### src/rtl/mul_div_unit_pkg.sv
// Shared encodings for the iterative multiply/divide unit and the control
// decoder that drives its op/start inputs.
package mul_div_unit_pkg;

   typedef enum logic [1:0] {
      MDU_MUL   = 2'b00,
      MDU_MULHU = 2'b01,
      MDU_DIVU  = 2'b10,
      MDU_REMU  = 2'b11
   } mdu_op_e;

   typedef enum logic [1:0] {
      MDU_IDLE = 2'b00,
      MDU_RUN  = 2'b01,
      MDU_DONE = 2'b10
   } mdu_state_e;

endpackage

### src/rtl/mul_div_unit_if.sv
// Request/result bundle between the operand muxes and the multiply/divide unit.
// The master side issues start/op/operands; the slave side returns busy/done/result.
interface mul_div_unit_if #(parameter int WIDTH = 32);
   import mul_div_unit_pkg::*;

   logic             start;
   mdu_op_e          op;
   logic [WIDTH-1:0] operand_a;
   logic [WIDTH-1:0] operand_b;
   logic             busy;
   logic             done;
   logic [WIDTH-1:0] result;

   modport master (output start, op, operand_a, operand_b,
                   input  busy, done, result);
   modport slave  (input  start, op, operand_a, operand_b,
                   output busy, done, result);
endinterface

### src/rtl/mul_div_unit.sv
// Unsigned MUL/MULHU/DIVU/REMU, one iteration per cycle: result and a one-cycle
// done arrive WIDTH+1 cycles after start; start is ignored while busy.
module mul_div_unit
   import mul_div_unit_pkg::*;
#(
   parameter int WIDTH = 32
) (
   input  logic           clk,
   input  logic           rst_n,
   mul_div_unit_if.slave  bus
);

   localparam int CW = (WIDTH > 1) ? $clog2(WIDTH) : 1;

   mdu_state_e         state;
   mdu_op_e            op_q;
   logic [WIDTH-1:0]   opnd_q;     // multiplicand or divisor
   logic [2*WIDTH-1:0] acc;        // {product hi | remainder, multiplier | dividend/quotient}
   logic [CW-1:0]      cnt;
   logic [WIDTH-1:0]   result_q;

   logic [WIDTH:0]     add_sum;
   logic [WIDTH:0]     shifted;
   logic [WIDTH:0]     diff;
   logic [2*WIDTH-1:0] acc_nxt;
   logic [WIDTH-1:0]   result_nxt;

   always_comb begin
      add_sum = {1'b0, acc[2*WIDTH-1:WIDTH]} + (acc[0] ? {1'b0, opnd_q} : '0);
      shifted = {acc[2*WIDTH-1:WIDTH], acc[WIDTH-1]};
      diff    = shifted - {1'b0, opnd_q};
      acc_nxt = {add_sum, acc[WIDTH-1:1]};
      if (op_q[1]) begin
         if (diff[WIDTH])
            acc_nxt = {shifted[WIDTH-1:0], acc[WIDTH-2:0], 1'b0};
         else
            acc_nxt = {diff[WIDTH-1:0], acc[WIDTH-2:0], 1'b1};
      end
      // MUL/DIVU live in the low half, MULHU/REMU in the high half.
      result_nxt = op_q[0] ? acc_nxt[2*WIDTH-1:WIDTH] : acc_nxt[WIDTH-1:0];
   end

   always_ff @(posedge clk or negedge rst_n) begin
      if (!rst_n) begin
         state    <= MDU_IDLE;
         op_q     <= MDU_MUL;
         opnd_q   <= '0;
         acc      <= '0;
         cnt      <= '0;
         result_q <= '0;
      end else if (state == MDU_RUN) begin
         acc <= acc_nxt;
         cnt <= cnt + 1'b1;
         if (cnt == CW'(WIDTH-1)) begin
            result_q <= result_nxt;
            state    <= MDU_DONE;
         end
      end else if (bus.start) begin
         op_q   <= bus.op;
         opnd_q <= bus.op[1] ? bus.operand_b : bus.operand_a;
         acc    <= {{WIDTH{1'b0}}, (bus.op[1] ? bus.operand_a : bus.operand_b)};
         cnt    <= '0;
         state  <= MDU_RUN;
      end else begin
         state <= MDU_IDLE;
      end
   end

   assign bus.busy   = (state == MDU_RUN);
   assign bus.done   = (state == MDU_DONE);
   assign bus.result = result_q;

endmodule
### src/flat_wrapper.sv
// flat-port wrapper written by rule: the top's interface ports become plain ports
module mul_div_unit_flat import mul_div_unit_pkg::*;
#(
   parameter int WIDTH = 32
)
  (clk, rst_n, bus_start, bus_op, bus_operand_a, bus_operand_b, bus_busy, bus_done, bus_result);
  mul_div_unit_if #(.WIDTH(WIDTH)) bus_i ();
  input  logic clk;
  input  logic rst_n;
  input wire logic [$bits(bus_i.start)-1:0] bus_start;
  input wire logic [$bits(bus_i.op)-1:0] bus_op;
  input wire logic [$bits(bus_i.operand_a)-1:0] bus_operand_a;
  input wire logic [$bits(bus_i.operand_b)-1:0] bus_operand_b;
  output wire logic [$bits(bus_i.busy)-1:0] bus_busy;
  output wire logic [$bits(bus_i.done)-1:0] bus_done;
  output wire logic [$bits(bus_i.result)-1:0] bus_result;
  assign bus_i.start = bus_start;
  assign bus_i.op = bus_op;
  assign bus_i.operand_a = bus_operand_a;
  assign bus_i.operand_b = bus_operand_b;
  assign bus_busy = bus_i.busy;
  assign bus_done = bus_i.done;
  assign bus_result = bus_i.result;
  mul_div_unit #(.WIDTH(WIDTH)) u_core (.clk(clk), .rst_n(rst_n), .bus(bus_i));
endmodule
### config.mk
export PLATFORM = asap7
export DESIGN_NAME = mul_div_unit_flat
export DESIGN_NICKNAME = d
export VERILOG_FILES = /design/src/rtl/mul_div_unit_pkg.sv /design/src/rtl/mul_div_unit_if.sv /design/src/rtl/mul_div_unit.sv /design/src/flat_wrapper.sv
export SDC_FILE = /design/constraint.sdc
export NUM_CORES = 1
export LEC_CHECK = 0
export ABC_AREA = 1
export BUFFER_PORTS_ARGS = -buffer_cell BUFx4_ASAP7_75t_R
export CAP_MARGIN = 20
export CORE_ASPECT_RATIO = 0.75
export CORE_UTILIZATION = 55
export CORNER = TC
export DETAILED_ROUTE_END_ITERATION = 8
export PLACE_DENSITY = 0.87
export SLEW_MARGIN = 30
export SYNTH_ARGS = -nofsm -noshare
export SYNTH_HDL_FRONTEND = slang
export SYNTH_SLANG_ARGS = --single-unit
### constraint.sdc
# times in ps, capacitances in fF
create_clock -name clk -period 480 [get_ports clk]
set_clock_uncertainty 10 [all_clocks]
set_input_delay 120 -clock clk [delete_from_list [all_inputs] [get_ports clk]]
set_output_delay 120 -clock clk [all_outputs]
set_load 2 [all_outputs]
Yosys cells after proc, flatten, opt, wreduce, memory -nomap -nowiden:

Cells that the tools add are included.

* register bits after elaboration: 137
* input port bits: 69
* output and inout port bits: 34
* word-level logic and storage cells: 30

* add/sub/neg operators: 3
* equality and inequality tests: 4
* mux-type cells: 13
* bitwise operators: 1
* reductions and logical operators: 3

Operator list (count)
* 64-bit 2-to-1 mux: 4
* 32-bit 2-to-1 mux: 4
* 32-bit by 33-bit adder with 33-bit output: 1
* 33-bit by 32-bit subtractor with 33-bit output: 1
* 5-bit 2-to-1 mux: 2
* 5-bit by 1-bit adder with 5-bit output, second input constant: 1
* 5-bit == test, second input constant: 1
* 2-bit 2-to-1 mux: 2
* 2-bit AND reduction: 2
* 2-bit by 1-bit == test with 1-bit output, second input constant: 1
* 2-bit == test, second input constant: 1
* 2-bit by 1-bit != test with 1-bit output, second input constant: 1
* 2-bit nonzero test: 1
* 1-bit 2-to-1 mux: 1
* 1-bit inverter: 1

Depth between registers and ports, before layout:

Gate-level depths: netlist (run 1).

* depth after elaboration: 4
* gate-level depth with buffers: 17

Least setup slack after synthesis (run 1):

Ideal clock, no wire load.

* path kind: flip-flop to flip-flop
* start: register u_core.acc[31]
* end: register u_core.acc[33]
* arrival: 419.8 ps
* required time: 441.5 ps
* slack: 21.7 ps
* cell stages (with the launch flop): 17
* period minus slack after synthesis: 458.3 ps
* cells stage by stage: DFFASRHQNx1 > INVx1 > NOR2x1 > FAx1 > INVx1 > NOR2x1 > OAI21x1 > OAI21x1 > NAND2x1 > AOI21x1 > OAI21x1 > NAND2x2 > BUFx12f > NAND2x2 > NAND3x1 > NAND2x1 > OAI21x1

* longest elaborated chain between the ends: 4

RTL lines
* start: declaration: line mul_div_unit.sv:18 `logic [2*WIDTH-1:0] acc;`
* start signal: assignment: line mul_div_unit.sv:52 `acc <= acc_nxt;`
* start signal: assignment: line mul_div_unit.sv:61 `acc <= {{WIDTH{1'b0}}, (bus.op[1] ? bus.operand_a : bus.operand_b)};`
* 33-bit by 32-bit subtractor with 33-bit output: line mul_div_unit.sv:31 `diff = shifted - {1'b0, opnd_q};`
* 64-bit 2-to-1 mux: line mul_div_unit.sv:34 `if (diff[WIDTH])`
* 64-bit 2-to-1 mux: line mul_div_unit.sv:33 `if (op_q[1]) begin`
* 64-bit 2-to-1 mux: line mul_div_unit.sv:51 `end else if (state == MDU_RUN) begin`

No other way between the ends.
A chain may end at the register's enable or synchronous reset.

Worst setup path in the final report (run 1):

* start: register u_core.opnd_q[15]
* end: register u_core.result_q[29], in the netlist u_core.bus.result[29]

* longest elaborated chain between the ends: 4
* elaborated cells between the ends (all ways): 6
* classes of those cells: add/sub: 2; mux: 4

RTL lines
* start: declaration: line mul_div_unit.sv:17 `logic [WIDTH-1:0] opnd_q;`
* start signal: assignment: line mul_div_unit.sv:60 `opnd_q <= bus.op[1] ? bus.operand_b : bus.operand_a;`
* 32-bit 2-to-1 mux / 33-bit by 32-bit subtractor with 33-bit output (equally long branches): line mul_div_unit.sv:29, mul_div_unit.sv:31
* 32-bit by 33-bit adder with 33-bit output / 64-bit 2-to-1 mux (equally long branches): line mul_div_unit.sv:29, mul_div_unit.sv:34
* 64-bit 2-to-1 mux (*): line mul_div_unit.sv:33
* 32-bit 2-to-1 mux (*): line mul_div_unit.sv:40 `result_nxt = op_q[0] ? acc_nxt[2*WIDTH-1:WIDTH] : acc_nxt[WIDTH-1:0];`
* end signal: assignment: line mul_div_unit.sv:55 `result_q <= result_nxt;`
* end: declaration: line mul_div_unit.sv:20 `logic [WIDTH-1:0] result_q;`

Every way passes the cells marked *; elsewhere a longest branch is shown, timed or not.

==> reports/results.txt, run 1 <==
Status: complete, no violations
Routed wl M4: 1134 um
PortBufs: 102
Clk root buf: BUFx8
Worst-Skew Late Latency: 80 ps
Max FO, Critical Path: 8
CP cell instances: XOR2x2 -> NOR2x1 -> AOI21x1 -> OAI21x1 -> OAI21x1 -> NAND3x2 -> NAND2x2 -> BUFx3 -> NAND2x2 -> AOI21x1 -> NOR3x1 -> OAI21x1
Post-synth cell types: 39
Crit-path max cell delay: 94 ps
Die area: 499.9 um2
Initial DRC Count: 293
Synthesis warning total: 1
Routed WL: 5887 um
Tmin final: 472.3 ps
Reg2reg setup slack: 8 ps
Avg Cell Area, Syn: 0.1134 um2
Cts hold-fix bufs: 0
Final hold vios: 0
Fill cell count: 1849
Mapped cell area: 227.5 um2
Detail Placement HPWL: 4740 um
Die height: 19.61 um
Via count: 18800
Unrepaired setup endpoints after global routing: yes
Wire per inst: 2.469 um
Cell count after synthesis: 2007
Share of cells above drive strength 1: 22.56%
CTS max path bufs: 2
Post-synth top area share: 22.83%
Relative slew slack: 36.41%
Critical-path top delay cell: DFFASRHQNx1
Via/cell ratio: 7.886
Reg-to-Reg End: u_core.bus.result[29]
GRT Total Usage: 14.09%
Die width: 25.49 um
Startpoint Class: flop
Final cell count without fillers: 2384
Starting density of the core: 56.18%
Async SR Flop Fraction: 100.0%
Largest net degree at the start of global routing: 73
Critical Path End Type: flop
Buf+Inv Stages, Crit Path: 1
DRC Markers: 0
Setup_tns: 0 ps
Slew at the pin closest to its max-slew limit: 203.5 ps
Core area: 405.0 um2
CTS tree: done
Most frequent CP cell: OAI21x1
Final Cell Area: 254.4 um2
# rows: 64
I/O pin count: 103
First-pass iteration count of the detailed router: 4
Simple-gate share of the synthesized area: 30.55%
M3 WL post-DR: 2790 um
Period utilization: 98.39%
Number of global-route vias before repair: 16560
Final setup viols: 0
Area after DPL: 246.4 um2
Top Metal Used: M6
Worst-path clk slew: 14 ps
Wl on M2: 1856 um
CP Class: flop to flop
DRT antenna net count: 0
#FFs+latches synth: 137
Sequential fraction of the synthesis area: 22.83%
CP required: 525 ps
GP Congestion: 0.6648
Synth area leaders: DFFASRHQNx1, OAI21x1, NOR2x1, NAND2x1, AO21x1
Fmax: 2117 MHz
H-tree depth: 4
Antenna diodes: 0
Worst r2r path cells: 12
R2R Path Start: u_core.opnd_q[15]
Max Slew Vio Count: 0
Layout Nets: 2314
Yosys top cell by area: DFFASRHQNx1
CTS Buf Count: 17
P&R area growth vs syn: 11.82%
Largest family of logic cells by synthesized area: compound AO/OA/AOI/OAI gates
Max-cap violations: 0
Arr. time, crit path: 517 ps
First-pass GRT wire length: 8938 um
Final hold slack: 45.61 ps
Worst min path class: input port to asynchronous set/reset pin
Gr ovfl total: 0
Compound-gate portion of the synthesized area: 30.79%
Xor and xnor area share after synthesis: 6.363%
Dpl cells: 2349
Main flop type after synthesis: DFFASRHQNx1
Delay-heaviest family, CP: compound AO/OA/AOI/OAI gates
Post-synthesis adder-cell area fraction: 0.2371%
Sink count of the clock tree: 137
how the worst max path moves through the flow:
| stage | endpoint | slack, ps | start | cells past startpoint |
|---|---|---|---|---|
| final | u_core.bus.result[29] | 8 | u_core.opnd_q[15] | 12 |
| after global routing | u_core.bus.result[31] | -1 | u_core.acc[0] | 17 |
| after CTS | u_core.bus.result[31] | 6 | u_core.acc[0] | 14 |
| after detailed placement | u_core.bus.result[30] | 3 | u_core.acc[0] | 13 |
| after global placement | u_core.bus.result[30] | 7 | u_core.acc[0] | 13 |
| after floorplan | u_core.acc[33] | 22 | u_core.acc[31] | 16 |
repair_timing:
item | in CTS | in global routing
resized for setup | 1 | 6
endpoints found under the hold margin | 0 | 0
setup buffers | 0 | 3
setup endpoints to repair | 1 | 13
pin swaps | 0 | 6
placed cells by master (no fill, tap or decap), types with 2 or more instances in the layout:
cell and count:
OAI21x1 213, OR3x1 21, NOR3x1 16, NAND3x1 18, AND2x2 123, XOR2x1 3, BUFx3 71, AND3x1 21
NAND2x1 258, TIEHIx1 137, FAx1 2, NOR2x1 275, AOI21x1 146, NAND2x2 11, INVx1 252, XNOR2x2 22
OA21x2 37, BUFx6f 11, AO21x1 206, OA211x2 3, DFFASRHQNx1 137, NOR2x2 9, INVx2 14, INVx3 3
OAI22x1 4, AOI22x1 2, AOI211x1 3, BUFx16f 16, BUFx10 4, AO221x1 16, INVx4 6, AO21x2 3
XOR2x2 65, BUFx4 102, AO32x1 17
cell usage after synthesis, types with 4 or more instances:
cell type,instances
OAI21x1,213
NAND2x1,260
BUFx3,14
OA21x2,37
DFFASRHQNx1,137
OAI22x1,4
BUFx2,73
AND2x2,123
NOR2x2,6
OR3x1,21
AND3x1,21
AO21x1,206
AO32x1,17
AOI21x1,146
INVx1,256
NAND2x2,9
BUFx6f,8
XOR2x2,65
INVx2,10
AO221x1,16
XNOR2x2,22
BUFx4,4
NAND3x1,18
NOR3x1,16
NOR2x1,278
layer usage:
metal	vias to the layer above	global-route usage [%]
M1	6790	-
M2	10010	33.38
M6	0	0
M3	1854	27.51
M7	-	0
M4	140	6.060
M5	4	1.813
sequential cells by signal (all words and copies together), names as in the netlist:
signal	count
u_core.acc	64
u_core.state	2
u_core.opnd_q	32
u_core.cnt	5
u_core.bus.result	32
u_core.op_q	2
per-stage QoR:
step | setup WS (ps) | utilization [%]
floorplan | 21.68 | -
global route | -1.345 | 62.82
finish | 7.724 | 62.82
global placement | 6.666 | 60.84
detailed placement | 2.583 | 60.84
CTS | 5.952 | 62.68
cell type report:
| type | count | area [um2] | area share [%] |
|---|---|---|---|
| clock buffer | 21 | 5.992 | 2.355 |
| tap | 128 | 3.732 | 1.467 |
| clock inverter | 11 | 1.443 | 0.5673 |
| tie | 137 | 5.992 | 2.355 |
| sequential | 137 | 51.93 | 20.41 |
| timing repair buffer | 186 | 18.55 | 7.289 |
| inverter | 267 | 11.91 | 4.682 |
| multi-input combinational | 1497 | 154.9 | 60.87 |
logic make-up (layout without fill, tap and decap cells):
kind of cell,after synthesis,after routing
compound gates,650,650
xor+xnor,90,90
fa+ha+maj,3,3
buf+inv,372,485
flops,137,137
other cells,1,137
simple gates,754,754
Power of run 1 is left out: the tool's default activity adds up to more than one toggle a clock period on the data nets, which glitch-free logic cannot reach.
==> run 2: changes to the inputs <==
--- a/config.mk
+++ b/config.mk
@@ -8,11 +8,12 @@
 export ABC_AREA = 1
 export BUFFER_PORTS_ARGS = -buffer_cell BUFx4_ASAP7_75t_R
 export CAP_MARGIN = 20
-export CORE_ASPECT_RATIO = 0.75
-export CORE_UTILIZATION = 55
+export CELL_PAD_IN_SITES_DETAIL_PLACEMENT = 0
+export CELL_PAD_IN_SITES_GLOBAL_PLACEMENT = 2
+export CORE_UTILIZATION = 40
 export CORNER = TC
 export DETAILED_ROUTE_END_ITERATION = 8
-export PLACE_DENSITY = 0.87
+export PLACE_DENSITY = 0.95
 export SLEW_MARGIN = 30
 export SYNTH_ARGS = -nofsm -noshare
 export SYNTH_HDL_FRONTEND = slang
==> reports/results.txt, run 2 (same netlist as run 1, synthesis figures left out) <==
Unrepaired setup endpoints after global routing: no
Most flops, register: u_core.acc
Starting density of the core: 40.21%
Max-cap violations: 0
CTS max path bufs: 2
H-tree depth: 4
Sink count of the clock tree: 137
Period utilization: 96.54%
Gr ovfl total: 0
Worst-Skew Late Latency: 81 ps
Number of global-route vias before repair: 16470
DRC Markers: 0
First-pass GRT wire length: 9229 um
Max FO, Critical Path: 10
CP Class: flop to flop
Max Slew Vio Count: 0
Share of cells above drive strength 1: 23.02%
Die height: 25.85 um
Max reg flops: 64
Final setup viols: 0
First-pass iteration count of the detailed router: 4
Routed WL: 6081 um
Die area: 668.2 um2
Worst-path clk slew: 14 ps
Via/cell ratio: 7.368
Status: complete, no violations
PortBufs: 102
Largest net degree at the start of global routing: 68
Initial DRC Count: 330
Worst min path class: input port to asynchronous set/reset pin
Critical Path End Type: flop
Wl on M2: 2341 um
CTS tree: done
Core area: 565.8 um2
Tmin final: 463.4 ps
Fmax: 2158 MHz
Final hold vios: 0
Slew at the pin closest to its max-slew limit: 157.0 ps
Setup_tns: 0 ps
Cts hold-fix bufs: 0
I/O pin count: 103
Startpoint Class: flop
M3 WL post-DR: 3041 um
Fill cell count: 2969
Antenna diodes: 0
Commonest non-fill, non-tap cell in the layout: NOR2x1
Clk root buf: BUFx8
Arr. time, crit path: 523 ps
Relative slew slack: 50.95%
DRT antenna net count: 0
Die width: 25.85 um
Layout Nets: 2334
CP required: 540 ps
Via count: 18070
# rows: 88
GP Congestion: 0.6188
Detail Placement HPWL: 5000 um
Wire per inst: 2.480 um
GRT Total Usage: 10.97%
Commonest non-fill, non-tap cells in the layout: NOR2x1, NAND2x1, INVx1
P&R area growth vs syn: 13.12%
Routed wl M4: 609 um
CTS Buf Count: 17
[run 2: cell types whose count changed in the layout (fill, tap and decap cells not counted), sizes merged]
cell,change
CKINVDC,-1
BUF,+19
INV,+2
[run 2: metrics by stage]
| step | instances | hold WS (ps) | setup slack, ps | cell area, um2 | util (%) |
|---|---|---|---|---|---|
| finish | 2452 | 40.99 | 16.59 | 257.4 | 45.49 |
| floorplan | 2143 | 53.02 | 21.68 | 233.5 | - |
| global placement | 2416 | 62.21 | 6.904 | 249.5 | 44.09 |
| CTS | 2450 | 44.13 | 21.68 | 256.7 | 45.37 |
| global route | 2452 | 41.60 | 1.960 | 257.4 | 45.49 |
| detailed placement | 2416 | 62.63 | 3.597 | 249.5 | 44.09 |
[run 2: cell type report]
cell class | count | area [um2] | area share, %
timing repair buffer | 206 | 20.73 | 8.056
multi-input combinational | 1497 | 154.6 | 60.06
sequential | 137 | 51.93 | 20.18
inverter | 267 | 11.91 | 4.628
tie | 137 | 5.992 | 2.328
clock inverter | 12 | 1.298 | 0.5042
clock buffer | 20 | 5.788 | 2.249
tap | 176 | 5.132 | 1.994
[run 2: repair_timing]
action	in CTS	in global routing
setup buffers	2	0
resized for setup	0	0
endpoints found under the setup margin	1	0
[run 2: final timing paths]
kind	from	slack, ps	to	cells past startpoint
worst max-delay path	u_core.acc[0]	17	u_core.bus.result[28]	15
worst min-delay path	rst_n	41	u_core.state[0]	1
worst max register to register	u_core.acc[0]	17	u_core.bus.result[28]	15
worst min register to register	u_core.bus.result[26]	63	u_core.bus.result[26]	3
max in group asynchronous	rst_n	299	u_core.bus.result[8]	2
min in group clk	bus_op[0]	59	u_core.op_q[0]	2
[run 2: worst max-delay path, cell delays in order, from the launching register on]
cell and delay (ps):
DFFASRHQNx1 59, BUFx3 29, BUFx3 36, NOR2x1 31, XOR2x2 49, NOR2x1 21
AND2x2 29, AND2x2 22, NAND2x1 27, AOI21x1 25, NOR2x1 17, NOR2x1 14
OAI21x1 25, OAI21x1 21, OAI21x1 18, NAND2x1 11
[run 2: layer usage]
| metal | part of all wire (%) | vias up | global-route usage [%] |
|---|---|---|---|
| M6 | 0 | 0 | 0 |
| M2 | 38 | 10110 | 26.60 |
| M3 | 50 | 1053 | 22.76 |
| M5 | 1.4 | 0 | 1.634 |
| M7 | 0 | - | 0 |
| M4 | 10 | 78 | 2.144 |
| M1 | - | 6830 | - |
Power of run 2 is left out for the same reason.
==> run 3: changes to the inputs <==
==> constraint.sdc (replaced) <==
# times in ps, capacitances in fF
create_clock -name clk -period 472 [get_ports clk]
set_clock_uncertainty 10 [all_clocks]
set_input_delay 118 -clock clk [delete_from_list [all_inputs] [get_ports clk]]
set_output_delay 118 -clock clk [all_outputs]
set_load 2 [all_outputs]
==> reports/results.txt, run 3 (same netlist as run 1, synthesis figures left out) <==
Status: complete, no violations
Commonest non-fill, non-tap cell in the layout: NOR2x1
CP required: 514 ps
# rows: 88
Wire per inst: 2.519 um
Fill cell count: 2890
Detail Placement HPWL: 4998 um
CTS max path bufs: 2
DRT antenna net count: 0
Area after DPL: 249.2 um2
Tmin final: 457.1 ps
Cts hold-fix bufs: 0
Share of cells above drive strength 1: 23.07%
Via/cell ratio: 7.473
Fmax: 2188 MHz
Starting density of the core: 40.21%
Most flops, register: u_core.acc
Worst r2r path cells: 15
Worst min path class: input port to asynchronous set/reset pin
H-tree depth: 4
Final Cell Area: 257.6 um2
Core area: 565.8 um2
DRC Markers: 0
Max Slew Vio Count: 0
CTS Buf Count: 17
Layout Nets: 2329
Commonest non-fill, non-tap cells in the layout: NOR2x1, NAND2x1, INVx1
First-pass GRT wire length: 9243 um
GP Congestion: 0.6253
Die width: 25.85 um
Routed WL: 6163 um
Relative slew slack: 35.60%
Initial DRC Count: 385
Routed wl M4: 662 um
Max-cap violations: 0
Worst-path clk slew: 13 ps
Final hold vios: 0
Clk root buf: BUFx8
GRT Total Usage: 11.06%
Antenna diodes: 0
Number of global-route vias before repair: 16370
Max reg flops: 64
Die height: 25.85 um
P&R area growth vs syn: 13.23%
Worst-Skew Late Latency: 80 ps
Via count: 18290
Sink count of the clock tree: 137
Max FO, Critical Path: 29
Slew at the pin closest to its max-slew limit: 206.1 ps
Top Metal Used: M7
Wl on M2: 2350 um
Largest net degree at the start of global routing: 63
M3 WL post-DR: 3053 um
Arr. time, crit path: 499 ps
Gr ovfl total: 0
Die area: 668.2 um2
Final setup viols: 0
CP Class: flop to flop
First-pass iteration count of the detailed router: 4
I/O pin count: 103
Critical Path End Type: flop
Startpoint Class: flop
Unrepaired setup endpoints after global routing: yes
CTS tree: done
Period utilization: 96.85%
PortBufs: 102
## run 3: per-stage QoR
| step | util [%] | TNS, ps | hold slack (ps) | worst slack, ps | cells |
|---|---|---|---|---|---|
| 2_1_floorplan | - | 0 | 53.02 | 13.68 | 2143 |
| 3_3_place_gp | 44.05 | 0 | 55.58 | 9.762 | 2410 |
| 3_5_place_dp | 44.05 | -0.5710 | 56.97 | -0.5710 | 2410 |
| 4_1_cts | 45.36 | 0 | 40.39 | 1.709 | 2442 |
| 5_1_grt | 45.53 | -2.022 | 38.35 | -2.022 | 2447 |
| 6_report | 45.53 | 0 | 41.02 | 14.88 | 2447 |
## run 3: cell type report
| type | count | area, um2 | share of cell area [%] |
|---|---|---|---|
| Inverter | 267 | 11.91 | 4.624 |
| Clock buffer | 22 | 6.240 | 2.422 |
| Tie cell | 137 | 5.992 | 2.326 |
| Clock inverter | 10 | 1.210 | 0.4697 |
| Sequential cell | 137 | 51.93 | 20.16 |
| Tap cell | 176 | 5.132 | 1.992 |
| Timing Repair Buffer | 201 | 20.28 | 7.872 |
| Multi-Input combinational cell | 1497 | 154.9 | 60.14 |
## run 3: final timing paths
kind	startpoint	endpoint	slack, ps
max	u_core.acc[0]	u_core.acc[57]	15
min	rst_n	u_core.state[0]	41
max reg2reg	u_core.acc[0]	u_core.acc[57]	15
max in group asynchronous	rst_n	u_core.bus.result[11]	293
min in group clk	u_core.acc[61]	u_core.acc[61]	57
min reg2reg	u_core.acc[61]	u_core.acc[61]	57
## run 3: per-layer routing
metal / track usage, % / vias up
M7: 0 / -
M4: 2.563 / 98
M2: 26.73 / 10200
M6: 0 / 2
M3: 22.67 / 1161
M5: 1.694 / 2
M1: - / 6819
## run 3: critical path, stage by stage (launching register included)
cell and delay [ps]:
DFFASRHQNx1 59, BUFx6f 25, BUFx10 26, NOR2x1 30, XOR2x2 39, NAND2x1 32
INVx1 22, NAND2x1 24, NOR2x1 21, NAND2x1 24, INVx1 13, NAND2x1 17
NAND3x1 14, AOI21x1 24, AOI21x1 18, OAI22x1 16
## run 3: timing repair
action	CTS	global route
setup buffers	0	4
gates resized for setup	0	7
pin swaps	2	7
endpoints found under the setup margin	3	7
gates cloned	0	1
Power of run 3 is left out for the same reason.
